**config.mk**
```make
export PLATFORM = asap7
export DESIGN_NAME = exec_sequencer
export DESIGN_NICKNAME = d
export VERILOG_FILES = /design/src/rtl/exec_sequencer.sv
export SDC_FILE = /design/constraint.sdc
export NUM_CORES = 1
export LEC_CHECK = 0
export BUFFER_PORTS_ARGS = -buffer_cell BUFx3_ASAP7_75t_R
export CORE_MARGIN = 1
export CORE_UTILIZATION = 40
export CORNER = BC
export DETAILED_ROUTE_END_ITERATION = 12
export PLACE_DENSITY = 0.7
export SLEW_MARGIN = 20
export SYNTH_ARGS = -nofsm -noshare
export SYNTH_HDL_FRONTEND = slang
export SYNTH_SLANG_ARGS = --single-unit
export TNS_END_PERCENT = 100
```
**constraint.sdc**
```tcl
# times in ps, capacitances in fF
create_clock -name clk -period 190 [get_ports clk]
set_input_delay 9.5 -clock clk [delete_from_list [all_inputs] [get_ports clk]]
set_output_delay 9.5 -clock clk [all_outputs]
set_load 1 [all_outputs]
```
**src/rtl/exec_sequencer.sv**
```systemverilog
// Four-phase instruction sequencer (FETCH/DECODE/EXEC/WB) driving ROM, accumulator and register strobes.
// Define SEQ_JUMP_EN to enable JMP (opcode 4'b1110); otherwise JMP executes as NOP.
module exec_sequencer #(
    parameter int PROG_LEN = 16
) (
    input  logic        clk,
    input  logic        rstn,
    input  logic        run,
    input  logic        step_req,
    input  logic [15:0] cell_data,
    output logic [4:0]  prog_cnt,
    output logic        rom_oe,
    output logic [15:0] ir,
    output logic        load_en,
    output logic        store_en,
    output logic        R0_ce,
    output logic        R1_ce,
    output logic        R0_oe,
    output logic        R1_oe,
    output logic        acu_we,
    output logic        halted,
    output logic        err,
    output logic [2:0]  state_dbg
);

    typedef enum logic [2:0] {
        S_IDLE   = 3'd0,
        S_FETCH  = 3'd1,
        S_DECODE = 3'd2,
        S_EXEC   = 3'd3,
        S_WB     = 3'd4,
        S_HALT   = 3'd5
    } state_t;

    localparam logic [3:0]  OP_LD   = 4'b1010;
    localparam logic [3:0]  OP_ST   = 4'b1011;
    localparam logic [3:0]  OP_NOP  = 4'b1100;
    localparam logic [3:0]  OP_JMP  = 4'b1110;
    localparam logic [3:0]  OP_HALT = 4'b1111;
    localparam logic [15:0] IR_NOP  = 16'h0C00;
    localparam logic [4:0]  PC_LAST = 5'(PROG_LEN - 1);

    state_t     state, state_nxt;
    logic [3:0] opcode;
    logic       is_alu;
    logic       st_bad;
    logic       jmp_err;
    logic [4:0] pc_inc;
    logic [4:0] pc_nxt;

    assign opcode = ir[11:8];
    assign is_alu = !(opcode inside {OP_LD, OP_ST, OP_NOP, OP_JMP, OP_HALT});
    // A store must select exactly one register; 00 and 11 are flagged, not executed.
    assign st_bad = (opcode == OP_ST) && (ir[13] == ir[12]);
    assign pc_inc = (prog_cnt == PC_LAST) ? 5'd0 : prog_cnt + 5'd1;

`ifdef SEQ_JUMP_EN
    logic jmp_ok;
    assign jmp_ok  = 32'(ir[4:0]) < PROG_LEN;
    assign jmp_err = (opcode == OP_JMP) && !jmp_ok;
    assign pc_nxt  = (opcode != OP_JMP) ? pc_inc : (jmp_ok ? ir[4:0] : 5'd0);
`else
    assign jmp_err = 1'b0;
    assign pc_nxt  = pc_inc;
`endif

    // NOTE: sequential state uses non-blocking assignments so every register samples pre-edge values.
    always_ff @(posedge clk or negedge rstn) begin
        if (!rstn) begin
            state    <= S_IDLE;
            ir       <= IR_NOP;
            prog_cnt <= 5'd0;
            err      <= 1'b0;
        end else begin
            state <= state_nxt;
            if (state == S_FETCH) begin
                ir <= cell_data;
            end
            if (state == S_WB) begin
                prog_cnt <= pc_nxt;
                if (st_bad || jmp_err) begin
                    err <= 1'b1;
                end
            end
        end
    end

    // NOTE: every output of this block gets a default first, so no path can infer a latch.
    always_comb begin
        state_nxt = S_IDLE;
        rom_oe    = 1'b0;
        load_en   = 1'b0;
        store_en  = 1'b0;
        R0_ce     = 1'b0;
        R1_ce     = 1'b0;
        R0_oe     = 1'b0;
        R1_oe     = 1'b0;
        acu_we    = 1'b0;
        case (state)
            S_IDLE:   state_nxt = (run || step_req) ? S_FETCH : S_IDLE;
            S_FETCH: begin
                rom_oe    = 1'b1;
                state_nxt = S_DECODE;
            end
            S_DECODE: state_nxt = (opcode == OP_HALT) ? S_HALT : S_EXEC;
            S_EXEC: begin
                acu_we    = !(opcode inside {OP_NOP, OP_ST, OP_JMP});
                load_en   = (opcode == OP_LD);
                R0_oe     = is_alu && ir[12];
                R1_oe     = is_alu && ir[13];
                state_nxt = S_WB;
            end
            S_WB: begin
                store_en  = (opcode == OP_ST) && !st_bad;
                R0_ce     = store_en && ir[12];
                R1_ce     = store_en && ir[13];
                state_nxt = run ? S_FETCH : S_IDLE;
            end
            S_HALT:   state_nxt = S_HALT;
            default:  state_nxt = S_IDLE;
        endcase
    end

    assign halted    = (state == S_HALT);
    assign state_dbg = state;

endmodule

```
==> impl_summary.log, run 1 <==
INFO  metric wl_m2 = 148 um
INFO  metric crit_path_max_incr_delay = 58 ps
INFO  metric switching_power = 467.1 uW
INFO  metric gp_routability_congestion = 0.5227
INFO  metric timing.critical_path.required = 181 ps
INFO  metric num_vias = 1676
INFO  metric synth-xor-area-share = 5.847%
INFO  metric static-leakage-power = 15.01 nW
INFO  metric postSynthRegisterBits = 25
INFO  metric post_synth_fa_ha_maj_area_fraction = 0%
INFO  metric netlist.area_leader.share = 49.35%
INFO  metric power_frac_clock = 9.2%
INFO  metric num-nets-final = 260
INFO  metric sinks_on_the_clock_net = 25
INFO  metric die_y = 8.928 um
INFO  metric max-cap-violations = 0
INFO  metric clkLatencyLatePin = 37 ps
INFO  metric finalNonFillerCells = 289
INFO  metric tritonroute_pass_1_iters = 2
INFO  metric final_antenna_net_count = 0
INFO  metric postPlaceCellArea = 25.94 um2
INFO  metric cell_internal_pwr = 822.1 uW
INFO  metric drcViolationCount = 0
INFO  metric starting_density_of_the_core = 41.48%
INFO  metric slowest_cp_cell = DFFASRHQNx1
INFO  metric setup.worst_path.start = ir[11]
INFO  metric ir_worst_vdd = 7.865 mV
INFO  metric grt_start_max_net_pins = 26
INFO  metric area_growth = 50.19%
INFO  metric grt_first_pass_wirelength = 739 um
INFO  metric route.detailed.wl_per_inst = 1.585 um
INFO  metric syn-cell-area = 19.20 um2
INFO  metric finalCritPeriodShare = 96.63%
INFO  metric floorplan.die_area = 79.71 um2
INFO  metric switching_portion_of_total_power = 36.23%
INFO  metric vias_in_the_first_global_route = 1634
INFO  metric sum_of_net_half_perimeters_after_detailed_placement = 338.3 um
INFO  metric outcome = finished clean
INFO  metric timing.rr.start = state_dbg[1]
INFO  metric final-hold-violation-count = 0
INFO  metric largest_family_of_logic_cells_by_synthesized_area = simple AND/OR/NAND/NOR gates
INFO  metric clock_tree.htree_level_count = 1
INFO  metric gr-total-overflow = 0
INFO  metric arrival = 174 ps
INFO  metric min_path_type = input pin to async pin
INFO  metric synthesis.area_per_instance = 0.1444 um2
INFO  metric groute.layer.m4.usage = 2.256%
INFO  metric crit_path_end_kind = output port
INFO  metric power_frac_seq = 31.4%
INFO  metric row_count = 25
INFO  metric cp_cell_sequence = NOR2x1 -> AND3x2 -> AND4x1 -> BUFx3
INFO  metric via_per_inst = 5.799
INFO  metric worst_hold_slack = 0.9166 ps
INFO  metric first_iter_violations = 43
INFO  metric dp.cells = 256
INFO  metric final_period_minus_worst_setup_slack = 183.6 ps
INFO  metric grt_setup_unrepaired = no
INFO  metric drt_wl_total = 458 um
INFO  metric buffer_ports.inserted = 53
INFO  metric compound_cell_area_share_of_the_yosys_netlist = 12.76%
INFO  metric floorplan.core_area = 46.29 um2
INFO  metric cts.path.max_buffers = 2
INFO  metric worstReg2RegEnd = prog_cnt[2]
INFO  metric synth.largest_area_cell = DFFASRHQNx1
INFO  metric dominant_cells_by_area_after_synthesis = DFFASRHQNx1 (49%), AND4x1 (12%), INVx1 (5.5%)
INFO  metric synth-simple-area-share = 20.73%
INFO  metric r2r_cells = 4
INFO  metric cp-endpoint = R0_ce
INFO  metric skew = 3.301 ps
INFO  metric drive_gt1_share = 50.63%
INFO  metric antenna_cells_inserted = 0
INFO  metric busiest_layer = M3
INFO  metric globalRoutem3Util = 15.46%
INFO  metric synth.distinct_cells = 26
INFO  metric worst_slew_margin_rel = 73.62%
INFO  metric share_of_the_yosys_chip_area_belonging_to_registers = 49.35%
INFO  metric floorplan.die.width = 8.928 um
INFO  metric post_synth_inst_count = 133
INFO  metric worst-path-max-fanout = 5
INFO  metric use_m2 = 14.90%
INFO  metric max_clock_freq = 5447 MHz
INFO  metric top_level_ports = 54
INFO  metric count_of_final_max_slew_check_failures = 0
INFO  metric start_kind = flip-flop
INFO  metric r2r_slack = 25 ps
INFO  metric timing_worst_setup_path_type = flip-flop to output port
INFO  metric yosysWarnings = 1
INFO  metric clockRootBuffer = BUFx2
INFO  metric worstMarginPinSlew = 84.42 ps
INFO  metric powerDensity = 44710 nW/um2
INFO  metric grt_util_all_layers = 7.277%
INFO  metric m3_routed_length = 235 um
INFO  metric setup_viol = 0
INFO  metric routed_m4_length = 49 um
INFO  metric clk_transition_reported_paths = 32 ps
INFO  metric cts_inserted_buffers = 3
INFO  metric cts_tree = built
INFO  metric comb_power_share = 59.4%
INFO  metric design_area = 28.84 um2
INFO  metric fin_tns_setup = 0 ps
==> how the worst min path moves through the flow <==
stage                   from      to
2_1_floorplan           rstn  ir[10]
3_3_place_gp            rstn   ir[4]
3_5_place_dp            rstn   ir[4]
4_1_cts        cell_data[14]  ir[14]
5_1_grt        cell_data[15]  ir[15]
6_report                rstn   ir[4]
==> synth_stat cells <==
library cell  number
AND2x2             1
AOI21x1            1
INVx1             24
BUFx6f             2
OAI21x1            1
INVx2              2
OR2x2              1
XOR2x2             1
XNOR2x2            6
NOR2x1             1
BUFx3              3
OR4x1              2
AND3x1             8
TIEHIx1            1
AND5x1             1
OR3x2              1
AND4x1            22
AO21x2             8
DFFASRHQNx1       25
INVx6              1
AO21x1             7
OR3x1              4
BUFx2              4
OA22x2             1
OA21x2             4
AO31x2             1
==> what timing repair did <==
action / 4_1_cts / 5_1_grt
pin swaps: 0 / 1
endpoints found under the setup margin: 4 / 7
setup buffers: 3 / 6
hold buffers: 19 / 1
endpoints found under the hold margin: 41 / 1
cloned: 0 / 0
gates resized for setup: 1 / 5
==> power by group through the flow <==
stage	Sequential [mW]	Combinational [mW]	Clock, mW
2_1_floorplan	0.393	0.505	0
3_3_place_gp	0.413	0.675	0
3_5_place_dp	0.416	0.687	0
4_1_cts	0.405	0.727	0.119
5_1_grt	0.411	0.801	0.124
6_report	0.404	0.766	0.119
==> kinds of logic after synthesis <==
group	count (synthesis)
simple gates	41
buf+inv	36
flops	25
compound gates	23
xor+xnor	7
other cells	1
==> layout make-up <==
cell class                 count  area, um2
fill                         238      17.45
sequential                    25      9.477
timing repair buffer          87      7.377
tap                           50      1.458
inverter                      27      1.283
multi-input combinational     71      7.698
clock buffer                   4     0.4520
tie                           25      1.094
==> registers in the layout, summed over array words and instances, names as in the netlist <==
name / flops
err: 1
ir: 16
prog_cnt: 5
state_dbg: 3
==> layer usage <==
layer  vias to the layer above  share of wire [%]
M7                           -                  0
M6                           0                  0
M5                           0                5.2
M4                          36                 11
M3                         119                 51
M2                         884                 32
M1                         637                  -
==> placed cells by master (no fill, tap or decap), types with 2 or more instances in the layout <==
master	synthesis	final
AND3x1	8	5
AND3x2	0	2
AND4x1	22	22
AO21x1	7	7
AO21x2	8	8
BUFx2	4	23
BUFx3	3	66
DFFASRHQNx1	25	25
INVx1	24	24
INVx2	2	2
OA21x2	4	4
OR3x1	4	4
OR4x1	2	2
TIEHIx1	1	25
XNOR2x2	6	6
==> metrics by stage <==
step                      worst slack [ps]  power [mW]  util (%)
final                                6.408       1.289     62.30
after global routing                0.7278       1.335     62.30
after floorplan                      49.70      0.8985         -
after global placement               39.66       1.088     56.03
after CTS                          0.08234       1.251     60.63
after detailed placement             37.40       1.103     56.03
==> critical path: cells and delay by family (launching register included) <==
kind / cells / cell delay [ps]
flip-flops: 1 / 58
AND/OR/NAND/NOR: 3 / 65
buffers and inverters: 1 / 13
No activity file was read; power rests on OpenSTA's default activity.
==> run 2, diff against run 1 <==
--- a/config.mk
+++ b/config.mk
@@ -5,6 +5,7 @@
 export SDC_FILE = /design/constraint.sdc
 export NUM_CORES = 1
 export LEC_CHECK = 0
+export ABC_AREA = 1
 export BUFFER_PORTS_ARGS = -buffer_cell BUFx3_ASAP7_75t_R
 export CORE_MARGIN = 1
 export CORE_UTILIZATION = 40
==> run 2 against run 1 <==
  * Utilization grew 4.5 points
  * Total power grew 1.8%
  * Non-clock buffer count grew 19
  * Highest routed layer unchanged
  * Largest cell class unchanged
  * Critical path depth grew 2
  * Critical path type unchanged
  * Sequential cell count is the same
  * Fmax grew 1.3%
  * Final cell count grew 10%
==> impl_summary.log, run 2 <==
INFO  metric outcome = finished clean
INFO  metric num-nets-final = 290
INFO  metric vias_in_the_first_global_route = 1538
INFO  metric static-leakage-power = 16.53 nW
INFO  metric synthesis.area_per_instance = 0.1396 um2
INFO  metric clockRootBuffer = BUFx2
INFO  metric route.detailed.wl_per_inst = 1.176 um
INFO  metric crit_path_max_incr_delay = 51 ps
INFO  metric finalCritPeriodShare = 95.38%
INFO  metric num_vias = 1540
INFO  metric drt_wl_total = 375 um
INFO  metric postPlaceCellArea = 26.20 um2
INFO  metric powerDensity = 42070 nW/um2
INFO  metric timing.critical_path.buf_inv = 3
INFO  metric layout_common_cells = BUFx3 (67), BUFx2 (39), NOR2x1 (28)
INFO  metric gp_routability_congestion = 0.5098
INFO  metric sinks_on_the_clock_net = 25
INFO  metric n_fill_cell = 274
INFO  metric row_count = 25
INFO  metric first_iter_violations = 21
INFO  metric synth-async-reset-ratio = 100.0%
INFO  metric starting_density_of_the_core = 41.59%
INFO  metric timing.critical_path.required = 181 ps
INFO  metric grt_util_all_layers = 6.153%
INFO  metric max_clock_freq = 5518 MHz
INFO  metric crit_path_end_kind = output port
INFO  metric syn-cell-area = 19.41 um2
INFO  metric buffer_ports.inserted = 53
INFO  metric postSynthRegisterBits = 25
INFO  metric synth.largest_area_cell = DFFASRHQNx1
INFO  metric timing.rr.start = state_dbg[1]
INFO  metric setup_viol = 0
INFO  metric final_period_minus_worst_setup_slack = 181.2 ps
INFO  metric floorplan.die.width = 8.965 um
INFO  metric cp_cell_sequence = INVx2 -> NAND2x2 -> NOR2x1 -> BUFx3 -> NOR2x1 -> BUFx3
INFO  metric worst_slew_margin_rel = 75.17%
INFO  metric top_level_ports = 54
INFO  metric regMostFlops = ir
INFO  metric cts_tree = built
INFO  metric r2r_slack = 16 ps
INFO  metric sum_of_net_half_perimeters_after_detailed_placement = 271.5 um
INFO  metric cts_inserted_buffers = 3
INFO  metric min_path_type = input pin to async pin
INFO  metric drive_gt1_share = 46.47%
INFO  metric cpLargestDelayFamily = flip-flops
INFO  metric gr-total-overflow = 0
INFO  metric clk_transition_reported_paths = 30 ps
INFO  metric drcViolationCount = 0
INFO  metric skew = 3.038 ps
INFO  metric start_kind = flip-flop
INFO  metric synth.cells.most_frequent = NOR2x1 (29), DFFASRHQNx1 (25), INVx1 (24), AOI21x1 (19), NAND2x1 (15)
INFO  metric synthFlopType = DFFASRHQNx1
INFO  metric dominant_cells_by_area_after_synthesis = DFFASRHQNx1 (49%), NOR2x1 (13%), AOI21x1 (11%)
INFO  metric grt_first_pass_wirelength = 629 um
INFO  metric worst-path-max-fanout = 3
INFO  metric tritonroute_pass_1_iters = 3
INFO  metric floorplan.die_area = 80.37 um2
INFO  metric yosysWarnings = 1
INFO  metric floorplan.core_area = 46.66 um2
INFO  metric design_area = 31.19 um2
INFO  metric cts.path.max_buffers = 2
INFO  metric routed_m4_length = 30 um
INFO  metric final_antenna_net_count = 0
INFO  metric m3_routed_length = 189 um
INFO  metric cell_with_the_most_instances_after_synthesis = NOR2x1
INFO  metric clock_tree.htree_level_count = 1
INFO  metric clkLatencyLatePin = 36 ps
INFO  metric count_of_final_max_slew_check_failures = 0
INFO  metric arrival = 172 ps
INFO  metric mostFrequentLayoutCell = BUFx3
INFO  metric final-hold-violation-count = 0
INFO  metric wl_m2 = 128 um
INFO  metric post-layout-total-power = 1.312 mW
INFO  metric slowest_cp_cell = DFFASRHQNx1
INFO  metric netlist.area_leader.share = 48.84%
INFO  metric fin_tns_setup = 0 ps
INFO  metric via_per_inst = 4.828
INFO  metric worstMarginPinSlew = 79.47 ps
INFO  metric grt_start_max_net_pins = 26
INFO  metric antenna_cells_inserted = 0
INFO  metric grt_setup_unrepaired = no
INFO  metric timing_worst_setup_path_type = flip-flop to output port
INFO  metric max-cap-violations = 0
INFO  metric share_of_the_yosys_chip_area_belonging_to_registers = 48.84%
INFO  metric r2r_cells = 8
INFO  metric worstReg2RegEnd = ir[5]
INFO  metric synth.distinct_cells = 18
INFO  metric largest_register_ff_count = 16
INFO  metric area_growth = 60.71%
INFO  metric post_synth_inst_count = 139
INFO  metric die_y = 8.965 um
INFO  metric ir_worst_vdd = 8.415 mV
-- run 2: worst max path at each step --
stage                       startpoint  slack [ps]  cells after the start           to
after global placement    state_dbg[0]          31                      5        R0_ce
final                            ir[8]           9                      6       acu_we
after detailed placement  state_dbg[0]          30                      5        R1_ce
after CTS                        ir[8]         0.4                      6        R1_ce
after floorplan           state_dbg[0]          37                      4  prog_cnt[3]
after global routing             ir[8]           2                      6       acu_we
-- run 2: layout make-up --
class / count / area, um2 / area share (%)
Tie cell: 25 / 1.094 / 3.506
Inverter: 28 / 1.312 / 4.208
Tap cell: 50 / 1.458 / 4.675
Clock buffer: 4 / 0.4520 / 1.449
Timing Repair Buffer: 106 / 9.040 / 28.99
Sequential cell: 25 / 9.477 / 30.39
Multi-Input combinational cell: 81 / 8.354 / 26.79
-- run 2: cell families after synthesis --
| group | share of synthesized area [%] |
|---|---|
| XOR/XNOR | 1.653 |
| flip-flops | 48.84 |
| AO/OA/AOI/OAI | 14.58 |
| buffers and inverters | 9.391 |
| AND/OR/NAND/NOR | 25.32 |
| other | 0.2254 |
-- run 2: routing by layer --
layer  vias up  part of all wire (%)  GRT usage, %
M2         789                    34         11.60
M6           0                     0             0
M1         649                     -             -
M5           0                   7.2         2.912
M4          35                   8.0         2.886
M3          67                    50         12.71
M7           -                     0             0
-- run 2: power breakdown --
group          switching (mW)  internal [mW]  total (mW)
Combinational           0.373          0.390       0.764
Clock                  0.0594         0.0574       0.117
Sequential             0.0934          0.338       0.431
Total                   0.526          0.786        1.31
-- run 2: what timing repair did --
action / in CTS / in global routing
gates resized for setup: 3 / 6
setup endpoints to repair: 7 / 6
hold buffers: 36 / 0
setup buffers: 5 / 10
pin swaps: 1 / 4
hold endpoints to repair: 42 / 0
-- run 2: worst register-to-register path, delay by kind of cell, from the launching register on --
family                 cells  stage delay, ps
buffers and inverters      4              62
AOI/OAI and AO/OA          1              10
DFF                        1              56
and+or+nand+nor            3              33
-- run 2: stage by stage --
step           utilization (%)  hold WS [ps]  worst slack (ps)  instances
2_1_floorplan                -        -16.29             36.79        163
3_3_place_gp             56.16         16.22             30.84        264
3_5_place_dp             56.16         16.00             29.63        264
4_1_cts                  64.03         2.533            0.3837        309
5_1_grt                  66.84         2.629             1.799        319
6_report                 66.84         2.611             8.776        319
==> run 3, diff against run 2 <==
==> constraint.sdc (replaced) <==
# times in ps, capacitances in fF
create_clock -name clk -period 190 [get_ports clk]
set_input_delay 9.5 -clock clk [delete_from_list [all_inputs] [get_ports clk]]
set_output_delay 9.5 -clock clk [all_outputs]
set_load 0.5 [all_outputs]
==> run 3 against run 2 <==
  * Utilization fell by 0.22 points
  * Clock power fell by 27%
  * Via count is 2.3% higher
  * Combinational power is 3.0% lower
  * First-iteration DRC count down 81%
  * Wire length shrank 1.9%
  * Fmax is 0.13% higher
  * Total power shrank 4.1%
  * Cell area decreased by 0.33%
==> impl_summary.log, run 3 (same netlist as run 2, synthesis figures left out) <==
INFO  metric outcome = finished clean
INFO  metric regMostFlops = ir
INFO  metric floorplan.die_area = 80.37 um2
INFO  metric finalCritPeriodShare = 95.26%
INFO  metric worstReg2RegEnd = ir[5]
INFO  metric multi_input_comb_area = 8.354 um2
INFO  metric top_level_ports = 54
INFO  metric drive_gt1_share = 46.86%
INFO  metric floorplan.core_area = 46.66 um2
INFO  metric clockRootBuffer = BUFx2
INFO  metric min_path_type = input pin to async pin
INFO  metric worst_hold_slack = 1.427 ps
INFO  metric fin_tns_setup = 0 ps
INFO  metric tritonroute_pass_1_iters = 2
INFO  metric gp_routability_congestion = 0.5128
INFO  metric area_growth = 60.18%
INFO  metric cts_tree = built
INFO  metric timing.rr.start = state_dbg[0]
INFO  metric setup_viol = 0
INFO  metric drt_wl_total = 368 um
INFO  metric buffer_ports.inserted = 53
INFO  metric cts.path.max_buffers = 2
INFO  metric starting_density_of_the_core = 41.59%
INFO  metric final-hold-violation-count = 0
INFO  metric ir_worst_vdd = 8.037 mV
INFO  metric floorplan.die.width = 8.965 um
INFO  metric r2r_cells = 7
INFO  metric max-cap-violations = 0
INFO  metric row_count = 25
INFO  metric num_vias = 1576
INFO  metric layout_common_cells = BUFx3 (71), BUFx2 (40), NOR2x1 (28)
INFO  metric cts_inserted_buffers = 3
INFO  metric gr-total-overflow = 0
INFO  metric first_iter_violations = 4
INFO  metric die_y = 8.965 um
INFO  metric worst_slew_margin_rel = 73.20%
INFO  metric route.detailed.wl_per_inst = 1.146 um
INFO  metric start_kind = flip-flop
INFO  metric largest_register_ff_count = 16
INFO  metric worstMarginPinSlew = 85.77 ps
INFO  metric dp.cells = 264
INFO  metric skew = 3.831 ps
INFO  metric total_area_of_sequential_cells = 9.477 um2
INFO  metric clk_transition_reported_paths = 31 ps
INFO  metric finalCoreUtilization = 66.63%
INFO  metric mostFrequentLayoutCell = BUFx3
INFO  metric antenna_cells_inserted = 0
INFO  metric sinks_on_the_clock_net = 25
INFO  metric grt_start_max_net_pins = 26
INFO  metric finalNonFillerCells = 321
INFO  metric timing.critical_path.required = 181 ps
INFO  metric post-layout-total-power = 1.258 mW
INFO  metric num-nets-final = 292
INFO  metric cp-endpoint = acu_we
INFO  metric grt_util_all_layers = 5.933%
INFO  metric final_antenna_net_count = 0
INFO  metric powerDensity = 40480 nW/um2
INFO  metric timing_worst_setup_path_type = flip-flop to output port
INFO  metric count_of_final_max_slew_check_failures = 0
INFO  metric worst-path-max-fanout = 3
INFO  metric final_period_minus_worst_setup_slack = 181.0 ps
INFO  metric grt_first_pass_wirelength = 617 um
INFO  metric clkLatencyLatePin = 36 ps
INFO  metric drcViolationCount = 0
INFO  metric arrival = 172 ps
INFO  metric via_per_inst = 4.910
INFO  metric static-leakage-power = 16.44 nW
INFO  metric clock_tree.htree_level_count = 1
INFO  metric grt_setup_unrepaired = no
INFO  metric n_fill_cell = 281
INFO  metric setup.worst_path.start = ir[8]
INFO  metric vias_in_the_first_global_route = 1534
INFO  metric r2r_slack = 19 ps
INFO  metric crit_path_end_kind = output port
INFO  metric max_clock_freq = 5525 MHz
INFO  metric sum_of_net_half_perimeters_after_detailed_placement = 271.7 um
[run 3: cell count changes in the layout (fill, tap and decap cells not counted)]
| cell | previous run | this run |
|---|---|---|
| BUFx3 | 67 | 71 |
| BUFx6f | 2 | 0 |
| BUFx12 | 1 | 0 |
| BUFx2 | 39 | 40 |
[run 3: per-layer routing]
metal / track usage (%) / wire, um / vias up
M4: 2.518 / 33 / 32
M5: 2.308 / 24 / 0
M7: 0 / 0 / -
M2: 12.00 / 127 / 808
M3: 12.15 / 182 / 83
M1: - / - / 653
M6: 0 / 0 / 0
[run 3: worst min-delay path by stage]
stage / endpoint / slack, ps / cells past startpoint
finish: ir[13] / 1 / 3
detailed placement: ir[13] / 16 / 1
floorplan: ir[10] / -16 / 0
global route: ir[8] / 4 / 5
CTS: ir[13] / 4 / 3
global placement: ir[13] / 16 / 1
[run 3: repair_timing]
item / 4_1_cts / 5_1_grt
endpoints found under the hold margin: 42 / 0
setup buffers: 7 / 10
endpoints found under the setup margin: 6 / 7
pin swaps: 1 / 4
hold buffers: 36 / 0
gates resized for setup: 2 / 7
[run 3: critical path: stages, from the launching register on]
cell	delay, ps
DFFASRHQNx1	50
INVx2	12
NAND2x2	14
NOR2x1	19
BUFx3	18
NOR2x1	8
BUFx3	13
[run 3: power breakdown]
group | switching (mW) | internal, mW
clock | 0.0573 | 0.0283
combinational | 0.353 | 0.388
sequential | 0.0938 | 0.338
[run 3: final cells by class]
| cell class | count | area share [%] |
|---|---|---|
| multi-input cells | 81 | 26.88 |
| well taps | 50 | 4.690 |
| repair buffers | 108 | 29.27 |
| clock buffers | 4 | 0.9381 |
| inverters | 28 | 4.221 |
| flip-flops and latches | 25 | 30.49 |
| tie cells | 25 | 3.518 |
[run 3: through the flow]
stage	instance area [um2]	worst slack [ps]
4_1_cts	29.82	0.5700
3_5_place_dp	26.20	29.59
6_report	31.08	9.003
5_1_grt	31.08	3.608
2_1_floorplan	20.46	36.79
3_3_place_gp	26.20	30.75
